--- config.mk ---
export PLATFORM = asap7
export DESIGN_NAME = range_sequencer_flat
export DESIGN_NICKNAME = d
export VERILOG_FILES = /design/src/rtl/range_pkg.sv /design/src/rtl/range_if.sv /design/src/rtl/range_sample_buf.sv /design/src/rtl/range_sequencer.sv /design/src/flat_wrapper.sv
export SDC_FILE = /design/constraint.sdc
export NUM_CORES = 1
export LEC_CHECK = 0
export BUFFER_PORTS_ARGS = -buffer_cell BUFx2_ASAP7_75t_R
export CAP_MARGIN = 20
export CORE_UTILIZATION = 60
export CORNER = BC
export CTS_BUF_LIST = BUFx16f_ASAP7_75t_R
export DETAILED_ROUTE_END_ITERATION = 10
export PLACE_DENSITY_LB_ADDON = 0.08
export SYNTH_ARGS = -nofsm -noshare
export SYNTH_HDL_FRONTEND = slang
export SYNTH_SLANG_ARGS = --single-unit
--- constraint.sdc ---
# times in ps, capacitances in fF
create_clock -name clock -period 385 [get_ports clock]
set_input_delay 57.75 -clock clock [delete_from_list [all_inputs] [get_ports clock]]
set_output_delay 57.75 -clock clock [all_outputs]
set_load 2 [all_outputs]
--- src/rtl/range_pkg.sv ---
// range_pkg: shared state type and default sizing for the range sequencer and measurement block
package range_pkg;
  localparam int DEF_WIDTH      = 8;
  localparam int DEF_DEPTH      = 16;
  localparam int DEF_RESULT_LAT = 1;
  typedef enum logic [1:0] {IDLE, PLAY, WAIT, CHECK} seq_state_t;
endpackage

--- src/rtl/range_if.sv ---
// range_if: go/finish/data range-measurement protocol bundle
// master (sequencer): drives go, finish, data_out; receives range_in, error_in
// slave (measurement block): the mirror image
interface range_if import range_pkg::*; #(parameter int WIDTH = DEF_WIDTH);
  logic             go;
  logic             finish;
  logic [WIDTH-1:0] data_out;
  logic [WIDTH-1:0] range_in;
  logic             error_in;
  modport master(output go, finish, data_out, input range_in, error_in);
  modport slave(input go, finish, data_out, output range_in, error_in);
endinterface

--- src/rtl/range_sample_buf.sv ---
// range_sample_buf: DEPTH x WIDTH sample store with fill count and registered indexed read
// ports: clock, reset_n (async active-low); wr_en/wr_data append at mem[count]; clear empties;
//        rd_en/rd_idx load rd_data next cycle (0 when rd_en low); count and full report fill level
module range_sample_buf import range_pkg::*; #(
  parameter int WIDTH = DEF_WIDTH,
  parameter int DEPTH = DEF_DEPTH,
  localparam int AW = $clog2(DEPTH)
) (
  input  logic             clock,
  input  logic             reset_n,
  input  logic             wr_en,
  input  logic [WIDTH-1:0] wr_data,
  input  logic             clear,
  input  logic             rd_en,
  input  logic [AW-1:0]    rd_idx,
  output logic [WIDTH-1:0] rd_data,
  output logic [AW:0]      count,
  output logic             full
);
  logic [WIDTH-1:0] mem [DEPTH];
  logic wr_ok;
  assign full  = count == (AW+1)'(DEPTH);
  assign wr_ok = wr_en && !clear && !full;
  always_ff @(posedge clock)
    if (wr_ok) mem[count[AW-1:0]] <= wr_data;
  always_ff @(posedge clock or negedge reset_n)
    if (!reset_n) begin
      count   <= '0;
      rd_data <= '0;
    end else begin
      count   <= clear ? '0 : count + (AW+1)'(wr_ok);
      rd_data <= rd_en ? mem[rd_idx] : '0;
    end
endmodule

--- src/rtl/range_sequencer.sv ---
// range_sequencer: buffers samples, plays them out as one go/finish measurement and checks the returned range
// ports: clock, reset_n (async active-low); wr_en/wr_data/clear/start control the buffer and playback;
//        busy/full/start_err/ovf_err report status; expected/done/pass/fail report the check;
//        bus (range_if.master) carries go/finish/data_out out and range_in/error_in back
module range_sequencer import range_pkg::*; #(
  parameter int WIDTH      = DEF_WIDTH,
  parameter int DEPTH      = DEF_DEPTH,
  parameter int RESULT_LAT = DEF_RESULT_LAT
) (
  input  logic             clock,
  input  logic             reset_n,
  input  logic             wr_en,
  input  logic [WIDTH-1:0] wr_data,
  input  logic             clear,
  input  logic             start,
  output logic             busy,
  output logic             full,
  output logic             start_err,
  output logic             ovf_err,
  output logic [WIDTH-1:0] expected,
  output logic             done,
  output logic             pass,
  output logic             fail,
  range_if.master          bus
);
  localparam int AW = $clog2(DEPTH);
  localparam int LW = $clog2(RESULT_LAT + 1);
  seq_state_t state, state_nx;
  logic [AW:0] count;
  logic [AW-1:0] idx, idx_nx, rd_idx;
  logic [LW-1:0] wcnt, wcnt_nx;
  logic [WIDTH-1:0] data, mn, mx, mn_cur, mx_cur;
  logic idle, start_ok, last, rd_en, go_q, go_nx, finish_q, finish_nx, to_check, mis;
  assign idle     = state == IDLE;
  assign busy     = !idle;
  assign start_ok = idle && start && !clear && count >= (AW+1)'(2);
  assign last     = (AW+1)'(idx) == count - (AW+1)'(1);
  assign to_check = state == WAIT && state_nx == CHECK;
  assign mis      = bus.error_in || bus.range_in != expected;
  assign bus.go       = go_q;
  assign bus.finish   = finish_q;
  assign bus.data_out = data;
  // the first presented sample seeds the running extremes
  assign mn_cur = (go_q || data < mn) ? data : mn;
  assign mx_cur = (go_q || data > mx) ? data : mx;
  range_sample_buf #(.WIDTH(WIDTH), .DEPTH(DEPTH)) u_buf (
    .clock   (clock),
    .reset_n (reset_n),
    .wr_en   (idle && wr_en),
    .wr_data (wr_data),
    .clear   (idle && clear),
    .rd_en   (rd_en),
    .rd_idx  (rd_idx),
    .rd_data (data),
    .count   (count),
    .full    (full)
  );
  // idx is the index of the sample presented this cycle; the read issued now lands next cycle
  always_comb begin
    state_nx  = state;
    idx_nx    = idx;
    wcnt_nx   = wcnt;
    rd_en     = 1'b0;
    rd_idx    = idx;
    go_nx     = 1'b0;
    finish_nx = 1'b0;
    case (state)
      IDLE:
        if (start_ok) begin
          state_nx = PLAY;
          idx_nx   = '0;
          rd_en    = 1'b1;
          rd_idx   = '0;
          go_nx    = 1'b1;
        end
      PLAY:
        if (last) begin
          state_nx = WAIT;
          wcnt_nx  = '0;
        end else begin
          idx_nx    = idx + 1'b1;
          rd_en     = 1'b1;
          rd_idx    = idx + 1'b1;
          finish_nx = (AW+1)'(idx) + (AW+1)'(1) == count - (AW+1)'(1);
        end
      WAIT:
        if (wcnt == LW'(RESULT_LAT - 1)) state_nx = CHECK;
        else wcnt_nx = wcnt + 1'b1;
      CHECK: state_nx = IDLE;
      default: state_nx = IDLE;
    endcase
  end
  always_ff @(posedge clock or negedge reset_n)
    if (!reset_n) begin
      state     <= IDLE;
      idx       <= '0;
      wcnt      <= '0;
      go_q      <= 1'b0;
      finish_q  <= 1'b0;
      start_err <= 1'b0;
      ovf_err   <= 1'b0;
      done      <= 1'b0;
      pass      <= 1'b0;
      fail      <= 1'b0;
      mn        <= '0;
      mx        <= '0;
      expected  <= '0;
    end else begin
      state     <= state_nx;
      idx       <= idx_nx;
      wcnt      <= wcnt_nx;
      go_q      <= go_nx;
      finish_q  <= finish_nx;
      start_err <= idle && start && count < (AW+1)'(2);
      ovf_err   <= idle && wr_en && !clear && full;
      done      <= to_check;
      if (state == PLAY) begin
        mn <= mn_cur;
        mx <= mx_cur;
      end
      if (finish_q) expected <= mx_cur - mn_cur;
      if (idle && (start || clear)) begin
        pass <= 1'b0;
        fail <= 1'b0;
      end else if (to_check) begin
        fail <= mis;
        pass <= !mis;
      end
    end
endmodule

--- src/flat_wrapper.sv ---
// flat-port wrapper written by rule: the top's interface ports become plain ports
module range_sequencer_flat import range_pkg::*;
#(
  parameter int WIDTH      = DEF_WIDTH,
  parameter int DEPTH      = DEF_DEPTH,
  parameter int RESULT_LAT = DEF_RESULT_LAT
)
  (clock, reset_n, wr_en, wr_data, clear, start, busy, full, start_err, ovf_err, expected, done, pass, fail, bus_go, bus_finish, bus_data_out, bus_range_in, bus_error_in);
  range_if #(.WIDTH(WIDTH)) bus_i ();
  input  logic clock;
  input  logic reset_n;
  input  logic wr_en;
  input  logic [WIDTH-1:0] wr_data;
  input  logic clear;
  input  logic start;
  output logic busy;
  output logic full;
  output logic start_err;
  output logic ovf_err;
  output logic [WIDTH-1:0] expected;
  output logic done;
  output logic pass;
  output logic fail;
  output wire logic [$bits(bus_i.go)-1:0] bus_go;
  output wire logic [$bits(bus_i.finish)-1:0] bus_finish;
  output wire logic [$bits(bus_i.data_out)-1:0] bus_data_out;
  input wire logic [$bits(bus_i.range_in)-1:0] bus_range_in;
  input wire logic [$bits(bus_i.error_in)-1:0] bus_error_in;
  assign bus_go = bus_i.go;
  assign bus_finish = bus_i.finish;
  assign bus_data_out = bus_i.data_out;
  assign bus_i.range_in = bus_range_in;
  assign bus_i.error_in = bus_error_in;
  range_sequencer #(.WIDTH(WIDTH), .DEPTH(DEPTH), .RESULT_LAT(RESULT_LAT)) u_core (.clock(clock), .reset_n(reset_n), .wr_en(wr_en), .wr_data(wr_data), .clear(clear), .start(start), .busy(busy), .full(full), .start_err(start_err), .ovf_err(ovf_err), .expected(expected), .done(done), .pass(pass), .fail(fail), .bus(bus_i));
endmodule
==> results_dict.tcl, run 1 <==
set metrics [dict create \
    run_status "finished clean" \
    dp_slack_ps 22.3 \
    r2r-start "u_core.u_buf.count[2]" \
    crit_chain "AND3x1 -> XNOR2x1 -> XNOR2x2 -> AO31x2 -> OR2x2 -> AO21x1 -> AND2x4 -> INVx3 -> OA211x2 -> OR3x1 -> OA211x2 -> OA21x2" \
    p_leak_nw 90.8 \
    critPathSlowestCell "DFFASRHQNx1" \
    syn-cell-area_sq_um 140 \
    worst_pin_slew_ps 170 \
    cts_sinks 178 \
    cp_num_buf_inv 1 \
    final_cell_mix "AO21x1 (179), NOR2x1 (142), DFFHQNx1 (128)" \
    path_delay_family "compound AO/OA/AOI/OAI gates" \
    synth-seq-cells 178 \
    ys_seq_area_frac 0.403 \
    dp_hpwl_mm 1.86 \
    grt_pass1_vias 8276 \
    drive_gt1_frac 0.252 \
    fin_crit_ps 370 \
    dieArea_sq_um 298 \
    io_pins 47 \
    setup_viol 0 \
    clkSlewWorstSetupHoldPaths_ps 11 \
    cts_buffer_depth 2 \
    cp-start-kind "flop" \
    async_flop_share 0.281 \
    ctsRootBufferMaster "BUFx16f" \
    n_antenna_cell 0 \
    vias 9293 \
    hold_depth 2 \
    grt_remaining_overflow 0 \
    synth_ff_type "DFFHQNx1" \
    via_per_inst 7.31 \
    critPathKind "flop to flop" \
    fin_ws_ps 14.7 \
    synth_area_leader_cell "DFFHQNx1" \
    crit_fanout 33 \
    gp_congestion 0.606 \
    r2r_setup_slack_ps 15 \
    relSlewSlack 0.468 \
    ff2ff_path_depth 12 \
    cts-buffers-inserted 17 \
    synthCells 1089 \
    syn_to_final_growth_pct 9.43 \
    die_w_um 17.3 \
    fin_setup_tns_ps 0 \
    coreArea_sq_um 230 \
    first_iter_violations 201 \
    drv_cap 0 \
    finalMaxSlewViolations 0 \
    postLayoutCoreUtil 0.664 \
    worstHoldEndpoint "u_core.start_err" \
    hp-start "start" \
    slowest_delay_ps 62 \
    grt_pass1_wl_mm 4.22 \
    min_period_over_period 0.962 \
    crit_arrival_ps 410 \
    crit_required_ps 425 \
    htree_levels 4 \
    avgSynthCellArea_sq_um 0.128 \
    hold_viol 0 \
    io_buffers 46 \
    hold_class "primary input to flop" \
    final_common_cell "AO21x1" \
    die_height_um 17.3 \
    wire_per_inst_um 2.12 \
    fin_skew_ps 10.7 \
    holdWs_ps 16.4 \
    cts_tree "built" \
    start_util 0.606 \
    antenna_left 0 \
    ir_drop_mv 12.4 \
    synth_area_leaders "DFFHQNx1 (27%), DFFASRHQNx1 (14%), AO21x1 (11%)" \
    clkLatencyLatePin_ps 52 \
    ys_warn_count 1 \
    cpMostUsedCell "OA211x2" \
    power.density_nw_per_um2 31700 \
    ys_types 46 \
    drc 0 \
    endpoint_kind "flop" \
    grt_max_degree 51 \
    rsz0062_at_grt "no" \
    r2r_end "u_core.u_buf.rd_data[6]" \
    fin_nets 1169 \
    netlist.area_leader.share 0.267 \
    dr.pass1.iters 4 \
    routed_wl_mm 2.70 \
    fmax_mhz 2700 \
    cts_setup_buffers 0 \
    rows 56 \
    grt_use_total 0.110 \
    holdBufCountCts 0 \
    fillers 1235 \
]
-- power breakdown --
group / switching [W] / internal, W
clock network: 0.000336 / 0.000499
logic: 0.00128 / 0.00147
registers: 0.000214 / 0.00105
total: 0.00183 / 0.00301
-- cell families (layout without fill, tap and decap cells) --
kind of cell             count (synthesis)  after routing  share of synthesized area
other                                    1             50                   0.000313
flip-flops                             178            178                      0.403
adder cells (fa/ha/maj)                  6              6                    0.00616
AO/OA/AOI/OAI                          322            322                      0.240
buffers and inverters                  190            211                     0.0799
AND/OR/NAND/NOR                        354            354                      0.227
XOR/XNOR                                38             38                     0.0440
-- final cells by class --
class                   instances  area (sq um)  share of cell area
tie cells                      50          2.19              0.0143
multi-input cells             720          72.2               0.472
flip-flops and latches        178          56.3               0.368
clock buffers                  20          6.42              0.0420
inverters                     119          5.25              0.0344
well taps                     112          3.27              0.0214
clock inverters                12          2.49              0.0163
repair buffers                 60          4.75              0.0311
-- repair_timing --
action,in CTS,in global routing
endpoints found under the hold margin,0,0
resized for setup,0,1
endpoints found under the setup margin,0,4
-- Yosys cell counts (2+ instances only) --
master,n
AND5x1,2
OA211x2,72
AND2x2,32
BUFx2,50
AOI21x1,4
BUFx6f,7
XNOR2x1,3
XOR2x2,8
INVx1,117
AND4x1,11
OA31x2,2
AO31x2,5
OR3x1,36
INVx2,2
OA22x2,2
NAND3x1,2
AO221x1,4
XNOR2x2,27
OR4x1,5
OAI21x1,12
AO211x2,2
AO22x1,3
OR2x2,10
AOI22x1,5
NAND2x1,85
DFFASRHQNx1,50
OA21x2,26
DFFHQNx1,128
NOR2x1,142
AND3x1,21
MAJx2,5
AND2x4,2
OR5x1,3
AO21x1,179
BUFx3,13
AO21x2,2
-- registers in the layout (all words and copies together), names as in the netlist --
register	flops
u_core.ovf_err	1
u_core.start_err	1
u_core.mn	8
u_core.expected	8
u_core.idx	4
u_core.u_buf.mem	128
u_core.done	1
u_core.u_buf.count	5
u_core.u_buf.rd_data	8
u_core.fail	1
u_core.mx	8
u_core.pass	1
u_core.state	2
u_core.bus.go	1
u_core.bus.finish	1
-- worst max-delay path by stage --
stage                                        from                 endpoint  slack (ps)  depth (start not counted)
after global routing        u_core.u_buf.count[2]  u_core.u_buf.rd_data[6]          12                         12
final                       u_core.u_buf.count[2]  u_core.u_buf.rd_data[6]          15                         12
after floorplan           u_core.u_buf.rd_data[2]       u_core.expected[6]          37                         14
after global placement      u_core.u_buf.count[2]  u_core.u_buf.rd_data[6]          25                         12
after detailed placement    u_core.u_buf.count[2]  u_core.u_buf.rd_data[6]          22                         12
after CTS                   u_core.u_buf.count[2]  u_core.u_buf.rd_data[4]          16                         12
-- routing by layer --
layer  up-vias  track usage  wire length, um
M1        3686            -                -
M2        5130        0.257             1040
M3         428        0.235             1400
M4          49       0.0192              205
M5           0       0.0222               45
M6           0            0                0
M7           -            0                0
-- through the flow --
step / std cells / instance area (sq um) / power [W]
floorplan: 1138 / 142 / 0.00382
global placement: 1239 / 144 / 0.00400
detailed placement: 1239 / 144 / 0.00402
CTS: 1271 / 153 / 0.00485
global route: 1271 / 153 / 0.00499
finish: 1271 / 153 / 0.00484
No activity file was read; power rests on OpenSTA's default activity.
==> inputs of run 2 (changes only) <==
--- a/config.mk
+++ b/config.mk
@@ -14,4 +14,6 @@
 export PLACE_DENSITY_LB_ADDON = 0.08
 export SYNTH_ARGS = -nofsm -noshare
 export SYNTH_HDL_FRONTEND = slang
+export SYNTH_HIERARCHICAL = 1
+export SYNTH_MINIMUM_KEEP_SIZE = 0
 export SYNTH_SLANG_ARGS = --single-unit
==> run 2 against run 1 <==
Critical endpoint is now u_core/u_buf/rd_data[4]. Total power decreased by 10%. Via count decreased by 1.6%. Critical path type unchanged. Combinational power decreased by 14%. Wire length increased by 1.6%. Sequential share of layout area increased by 0.23 points. Highest routed layer unchanged. Final cell count decreased by 4.6%.
==> results_dict.tcl, run 2 <==
set metrics [dict create \
    run_status "finished clean" \
    finalMaxSlewViolations 0 \
    gp_congestion 0.576 \
    clkSlewWorstSetupHoldPaths_ps 11 \
    startpoint "u_core/u_buf/count[1]" \
    syn-cell-area_sq_um 136 \
    place_inst 1177 \
    hold_class "primary input to flop" \
    clkLatencyLatePin_ps 52 \
    rows 55 \
    cts-buffers-inserted 17 \
    wire_per_inst_um 2.26 \
    critPathSlowestCell "DFFASRHQNx1" \
    fmax_mhz 2660 \
    dp_hpwl_mm 1.87 \
    crit_chain "INVx2 -> OR3x2 -> XOR2x2 -> XNOR2x2 -> AND5x2 -> NOR2x2 -> OR2x2 -> NOR2x1 -> AO21x2 -> BUFx4f -> AND2x2 -> AO21x1 -> AO22x1 -> AO221x1 -> OAI22x1" \
    cts_tree "built" \
    worst_pin_slew_ps 182 \
    first_iter_violations 185 \
    critPathKind "flop to flop" \
    grt_max_degree 51 \
    fin_crit_ps 377 \
    p_leak_nw 96.4 \
    io_buffers 46 \
    drive_gt1_frac 0.371 \
    ys_warn_count 34 \
    cp-start-kind "flop" \
    r2r-start "u_core/u_buf/count[1]" \
    synth_most_common_cell "AO21x1" \
    avgSynthCellArea_sq_um 0.135 \
    largest_register_ffs 128 \
    path_delay_family "simple AND/OR/NAND/NOR gates" \
    dr.pass1.iters 4 \
    grt_use_total 0.116 \
    hp-start "start" \
    ys_types 45 \
    min_period_over_period 0.978 \
    grt_pass1_wl_mm 4.29 \
    drv_cap 0 \
    htree_levels 4 \
    fin_cells 1212 \
    ctsRootBufferMaster "BUFx16f" \
    rsz0062_at_grt "no" \
    grt_pass1_vias 8248 \
    setup_viol 0 \
    cp_num_buf_inv 2 \
    fin_setup_tns_ps 0 \
    endpoint_kind "flop" \
    drc 0 \
    dieArea_sq_um 291 \
    ys_seq_area_frac 0.413 \
    power.density_nw_per_um2 28600 \
    die_height_um 17.1 \
    synth_ff_type "DFFHQNx1" \
    ir_drop_mv 12.4 \
    wl_m4_um 194 \
    synth_area_leader_cell "DFFHQNx1" \
    r2r_end "u_core/u_buf/rd_data[4]" \
    fin_skew_ps 10.3 \
    slowest_delay_ps 46 \
    r2r_setup_slack_ps 8 \
    coreArea_sq_um 223 \
    synth-seq-cells 178 \
    synthCells 1012 \
    crit_arrival_ps 405 \
    relSlewSlack 0.432 \
    synth_area_leaders "DFFHQNx1 (27%), DFFASRHQNx1 (14%), OA21x2 (9.3%)" \
    dr_wl_m3_mm 1.44 \
    via_per_inst 7.54 \
    io_pins 47 \
    antenna_left 0 \
    crit_fanout 24 \
    final_common_cell "AO21x1" \
    cts_buffer_depth 2 \
    fin_nets 1113 \
    worstHoldEndpoint "u_core/start_err" \
    hold_viol 0 \
    final_cell_mix "AO21x1 (136), NAND2x1 (129), DFFHQNx1 (128)" \
    cts_sinks 178 \
    die_w_um 17.1 \
    hold_depth 2 \
    m2Wirelength_mm 1.06 \
    async_flop_share 0.281 \
    grt_remaining_overflow 0 \
    ff2ff_path_depth 15 \
    netlist.area_leader.share 0.274 \
    synth.top_cells.by_count "AO21x1 (137), NAND2x1 (129), DFFHQNx1 (128), OA21x2 (124), AND2x2 (90)" \
    vias 9144 \
    crit_required_ps 413 \
    start_util 0.611 \
    routed_wl_mm 2.74 \
    n_antenna_cell 0 \
    syn_to_final_growth_pct 11.5 \
]
## run 2: cell count changes in the layout (fill, tap and decap cells not counted), sizes merged, moves of 9 or more
| cell | before | now |
|---|---|---|
| BUF | 80 | 94 |
| INV | 125 | 62 |
| AO221 | 4 | 13 |
| XNOR2 | 30 | 21 |
| OR3 | 37 | 7 |
| AO21 | 181 | 139 |
| NAND2 | 86 | 133 |
| OAI22 | 1 | 10 |
| NOR2 | 142 | 50 |
| OA21 | 26 | 124 |
| OA211 | 72 | 12 |
| AO22 | 3 | 14 |
| AND2 | 34 | 92 |
## run 2: worst max-delay path by stage
stage | to | slack (ps) | cells past startpoint
finish | u_core/u_buf/rd_data[4] | 8 | 15
global route | u_core/u_buf/rd_data[4] | 0.6 | 15
CTS | u_core/u_buf/rd_data[4] | 2 | 14
detailed placement | u_core/u_buf/rd_data[1] | 2 | 15
global placement | u_core/u_buf/rd_data[1] | 9 | 15
floorplan | u_core/u_buf/rd_data[5] | 0.9 | 17
## run 2: metrics by stage
step | utilization | power [W] | area, sq um | hold WS (ps) | worst slack [ps]
final | 0.681 | 0.00434 | 152 | 22.7 | 8.38
after global routing | 0.681 | 0.00446 | 152 | 21.4 | 0.569
after CTS | 0.677 | 0.00428 | 151 | 19.6 | 1.91
after detailed placement | 0.637 | 0.00346 | 142 | 44.2 | 2.21
after global placement | 0.637 | 0.00346 | 142 | 44.3 | 9.20
after floorplan | - | 0.00323 | 139 | 40.8 | 0.892
## run 2: repair_timing
item,in CTS,in global routing
endpoints found under the setup margin,5,8
hold buffers,0,0
pin swaps,0,0
gates cloned,0,1
gates resized for setup,2,12
setup buffers,0,3
## run 2: logic make-up (layout without fill, tap and decap cells)
family                   count (synthesis)  in the layout  share of synthesized area
AO/OA/AOI/OAI                          343            343                      0.263
XOR/XNOR                                34             34                     0.0401
other                                    2             50                   0.000642
flip-flops                             178            178                      0.413
buffers and inverters                  121            163                     0.0587
AND/OR/NAND/NOR                        326            326                      0.217
adder cells (fa/ha/maj)                  8              8                    0.00824
## run 2: cell type report
cell class | instances | area (sq um)
multi-input combinational | 711 | 72.5
fill | 1178 | 71.1
sequential | 178 | 56.3
timing repair buffer | 75 | 6.17
clock buffer | 19 | 6.09
tap | 110 | 3.21
clock inverter | 12 | 2.86
inverter | 57 | 2.58
tie | 50 | 2.19
## run 2: report_power, final
part           internal [W]  switching [W]  total [W]  leakage (nW)
Clock              0.000481       0.000348   0.000829          7.47
Sequential         0.000985       0.000160    0.00115          22.2
Combinational       0.00120        0.00116    0.00237          66.7
## run 2: per-layer routing
layer,track usage,part of all wire,up-vias
M2,0.266,0.39,5105
M6,0,0,0
M7,0,0,-
M3,0.255,0.53,457
M4,0.0206,0.071,44
M5,0.0199,0.013,0
M1,-,-,3538
==> inputs of run 3 (changes only) <==
--- a/config.mk
+++ b/config.mk
@@ -11,7 +11,7 @@
 export CORNER = BC
 export CTS_BUF_LIST = BUFx16f_ASAP7_75t_R
 export DETAILED_ROUTE_END_ITERATION = 10
-export PLACE_DENSITY_LB_ADDON = 0.08
+export PLACE_DENSITY = 0.86
 export SYNTH_ARGS = -nofsm -noshare
 export SYNTH_HDL_FRONTEND = slang
 export SYNTH_HIERARCHICAL = 1
==> run 3 against run 2 <==
Die area unchanged. Combinational power down 3%. Clock skew grew 1.0 ps. Wire length decreased by 3.7%. Count of clock-buffer cells in the layout is 2 lower. Via count grew 1.4%. Setup slack worse by 1.1 ps. Flip-flop and latch count unchanged. Register-to-register slack about the same. Final cell count shrank 0.33%. First-iteration DRC count increased by 7.6%. Sequential share of layout area grew 0.15 points. Largest cell class unchanged. Largest power group unchanged.
==> results_dict.tcl, run 3 (synthesized netlist as in run 2, its figures left out) <==
set metrics [dict create \
    run_status "finished clean" \
    p_int_w 0.00261 \
    swShare 0.390 \
    dieArea_sq_um 291 \
    min_period_over_period 0.981 \
    grt_remaining_overflow 0 \
    cts_tree "built" \
    crit_fanout 10 \
    largest_register_ffs 128 \
    fin_skew_ps 11.3 \
    wire_per_inst_um 2.18 \
    finalMaxSlewViolations 0 \
    power_frac_seq 0.270 \
    htree_levels 4 \
    fin_nets 1108 \
    rows 55 \
    dr.pass1.iters 4 \
    crit_arrival_ps 417 \
    grt_pass1_wl_mm 4.15 \
    drv_cap 0 \
    p_leak_nw 95.6 \
    final_cell_mix "AO21x1 (136), NAND2x1 (129), DFFHQNx1 (128)" \
    io_buffers 46 \
    ctsRootBufferMaster "BUFx16f" \
    via_per_inst 7.68 \
    hold_viol 0 \
    start_util 0.611 \
    cp_num_buf_inv 3 \
    fillers 1080 \
    relSlewSlack 0.444 \
    final_common_cell "AO21x1" \
    fmax_mhz 2650 \
    grt_pass1_vias 8377 \
    holdBufCountCts 0 \
    vias 9276 \
    antenna_left 0 \
    worst_pin_slew_ps 178 \
    gp_congestion 0.583 \
    power.density_nw_per_um2 28300 \
    path_delay_family "simple AND/OR/NAND/NOR gates" \
    drc 0 \
    dp_hpwl_mm 1.79 \
    die_height_um 17.1 \
    clkSlewWorstSetupHoldPaths_ps 11 \
    crit_required_ps 424 \
    grt_max_degree 51 \
    ir_drop_mv 10.2 \
    grt_use_total 0.110 \
    p_clk_frac 0.189 \
    clkLatencyLatePin_ps 53 \
    slowest_delay_ps 40 \
    critPathKind "flop to flop" \
    io_pins 47 \
    n_antenna_cell 0 \
    p_comb_frac 0.541 \
    power_switching_w 0.00167 \
    cp-start-kind "flop" \
    setup_viol 0 \
    p_total_w 0.00428 \
    rsz0062_at_grt "no" \
    endpoint_kind "flop" \
    hold_class "primary input to flop" \
    first_iter_violations 199 \
    fin_crit_ps 378 \
    syn_to_final_growth_pct 11.0 \
    fin_setup_tns_ps 0 \
    drive_gt1_frac 0.369 \
    coreArea_sq_um 223 \
    crit_chain "INVx1 -> XOR2x2 -> AND4x1 -> OR4x1 -> OAI21x1 -> OR2x2 -> NAND3x1 -> INVx1 -> FAx1 -> INVx1 -> MAJx2 -> MAJx2 -> MAJx2 -> AND4x1 -> OR4x1" \
    critPathSlowestCell "DFFASRHQNx1" \
    die_w_um 17.1 \
    cts_sinks 178 \
    cts_buffer_depth 2 \
    routed_wl_mm 2.64 \
    cts-buffers-inserted 17 \
]
[run 3: cell types whose count changed in the layout (fill, tap and decap cells not counted), moves of 2 or more]
cell and change:
AND2x2 +2, AND2x4 -2, BUFx16f -2, BUFx3 -2, INVx2 +2, INVx5 -3, INVx6 +4
[run 3: final timing paths]
path	depth (start not counted)	slack (ps)	endpoint	start
max	15	7	u_core/expected[6]	u_core/u_buf/rd_data[2]
min	2	21	u_core/start_err	start
max reg2reg	15	7	u_core/expected[6]	u_core/u_buf/rd_data[2]
min reg2reg	2	45	u_core/u_buf/mem[9][2]	u_core/u_buf/mem[9][2]
max in group asynchronous	1	305	u_core/u_buf/rd_data[0]	reset_n
min in group asynchronous	1	37	u_core/ovf_err	reset_n
[run 3: timing repair]
| action | in CTS | in global routing |
|---|---|---|
| endpoints found under the setup margin | 0 | 8 |
| gates resized for setup | 0 | 6 |
| setup buffers | 0 | 7 |
[run 3: layout make-up]
| type | instances | area (sq um) | share of cell area |
|---|---|---|---|
| timing repair buffer | 70 | 5.57 | 0.0368 |
| multi-input combinational | 711 | 72.5 | 0.479 |
| clock inverter | 15 | 3.51 | 0.0232 |
| sequential | 178 | 56.3 | 0.372 |
| clock buffer | 17 | 5.45 | 0.0361 |
| tie | 50 | 2.19 | 0.0145 |
| inverter | 57 | 2.57 | 0.0170 |
| tap | 110 | 3.21 | 0.0212 |
[run 3: power by group through the flow]
stage,logic (W),clock network [W],registers (W)
finish,0.00231,0.000810,0.00115
global route,0.00240,0.000834,0.00116
CTS,0.00226,0.000810,0.00115
detailed placement,0.00225,0,0.00117
global placement,0.00223,0,0.00117
floorplan,0.00210,0,0.00113
[run 3: layer usage]
layer,GRT usage,vias up,routed length [um]
M7,0,-,0
M6,0,0,0
M5,0.0170,0,28
M4,0.0206,29,239
M3,0.235,544,1340
M2,0.264,5173,1030
M1,-,3530,-
[run 3: stage by stage]
step	area [sq um]	hold WS [ps]	instances	setup slack, ps	util
3_3_place_gp	141	44.3	1169	12.1	0.634
2_1_floorplan	139	40.8	1060	0.892	-
6_report	151	20.6	1208	7.27	0.678
3_5_place_dp	141	44.5	1169	8.30	0.634
4_1_cts	150	21.8	1201	1.81	0.674
5_1_grt	151	19.5	1208	0.429	0.678
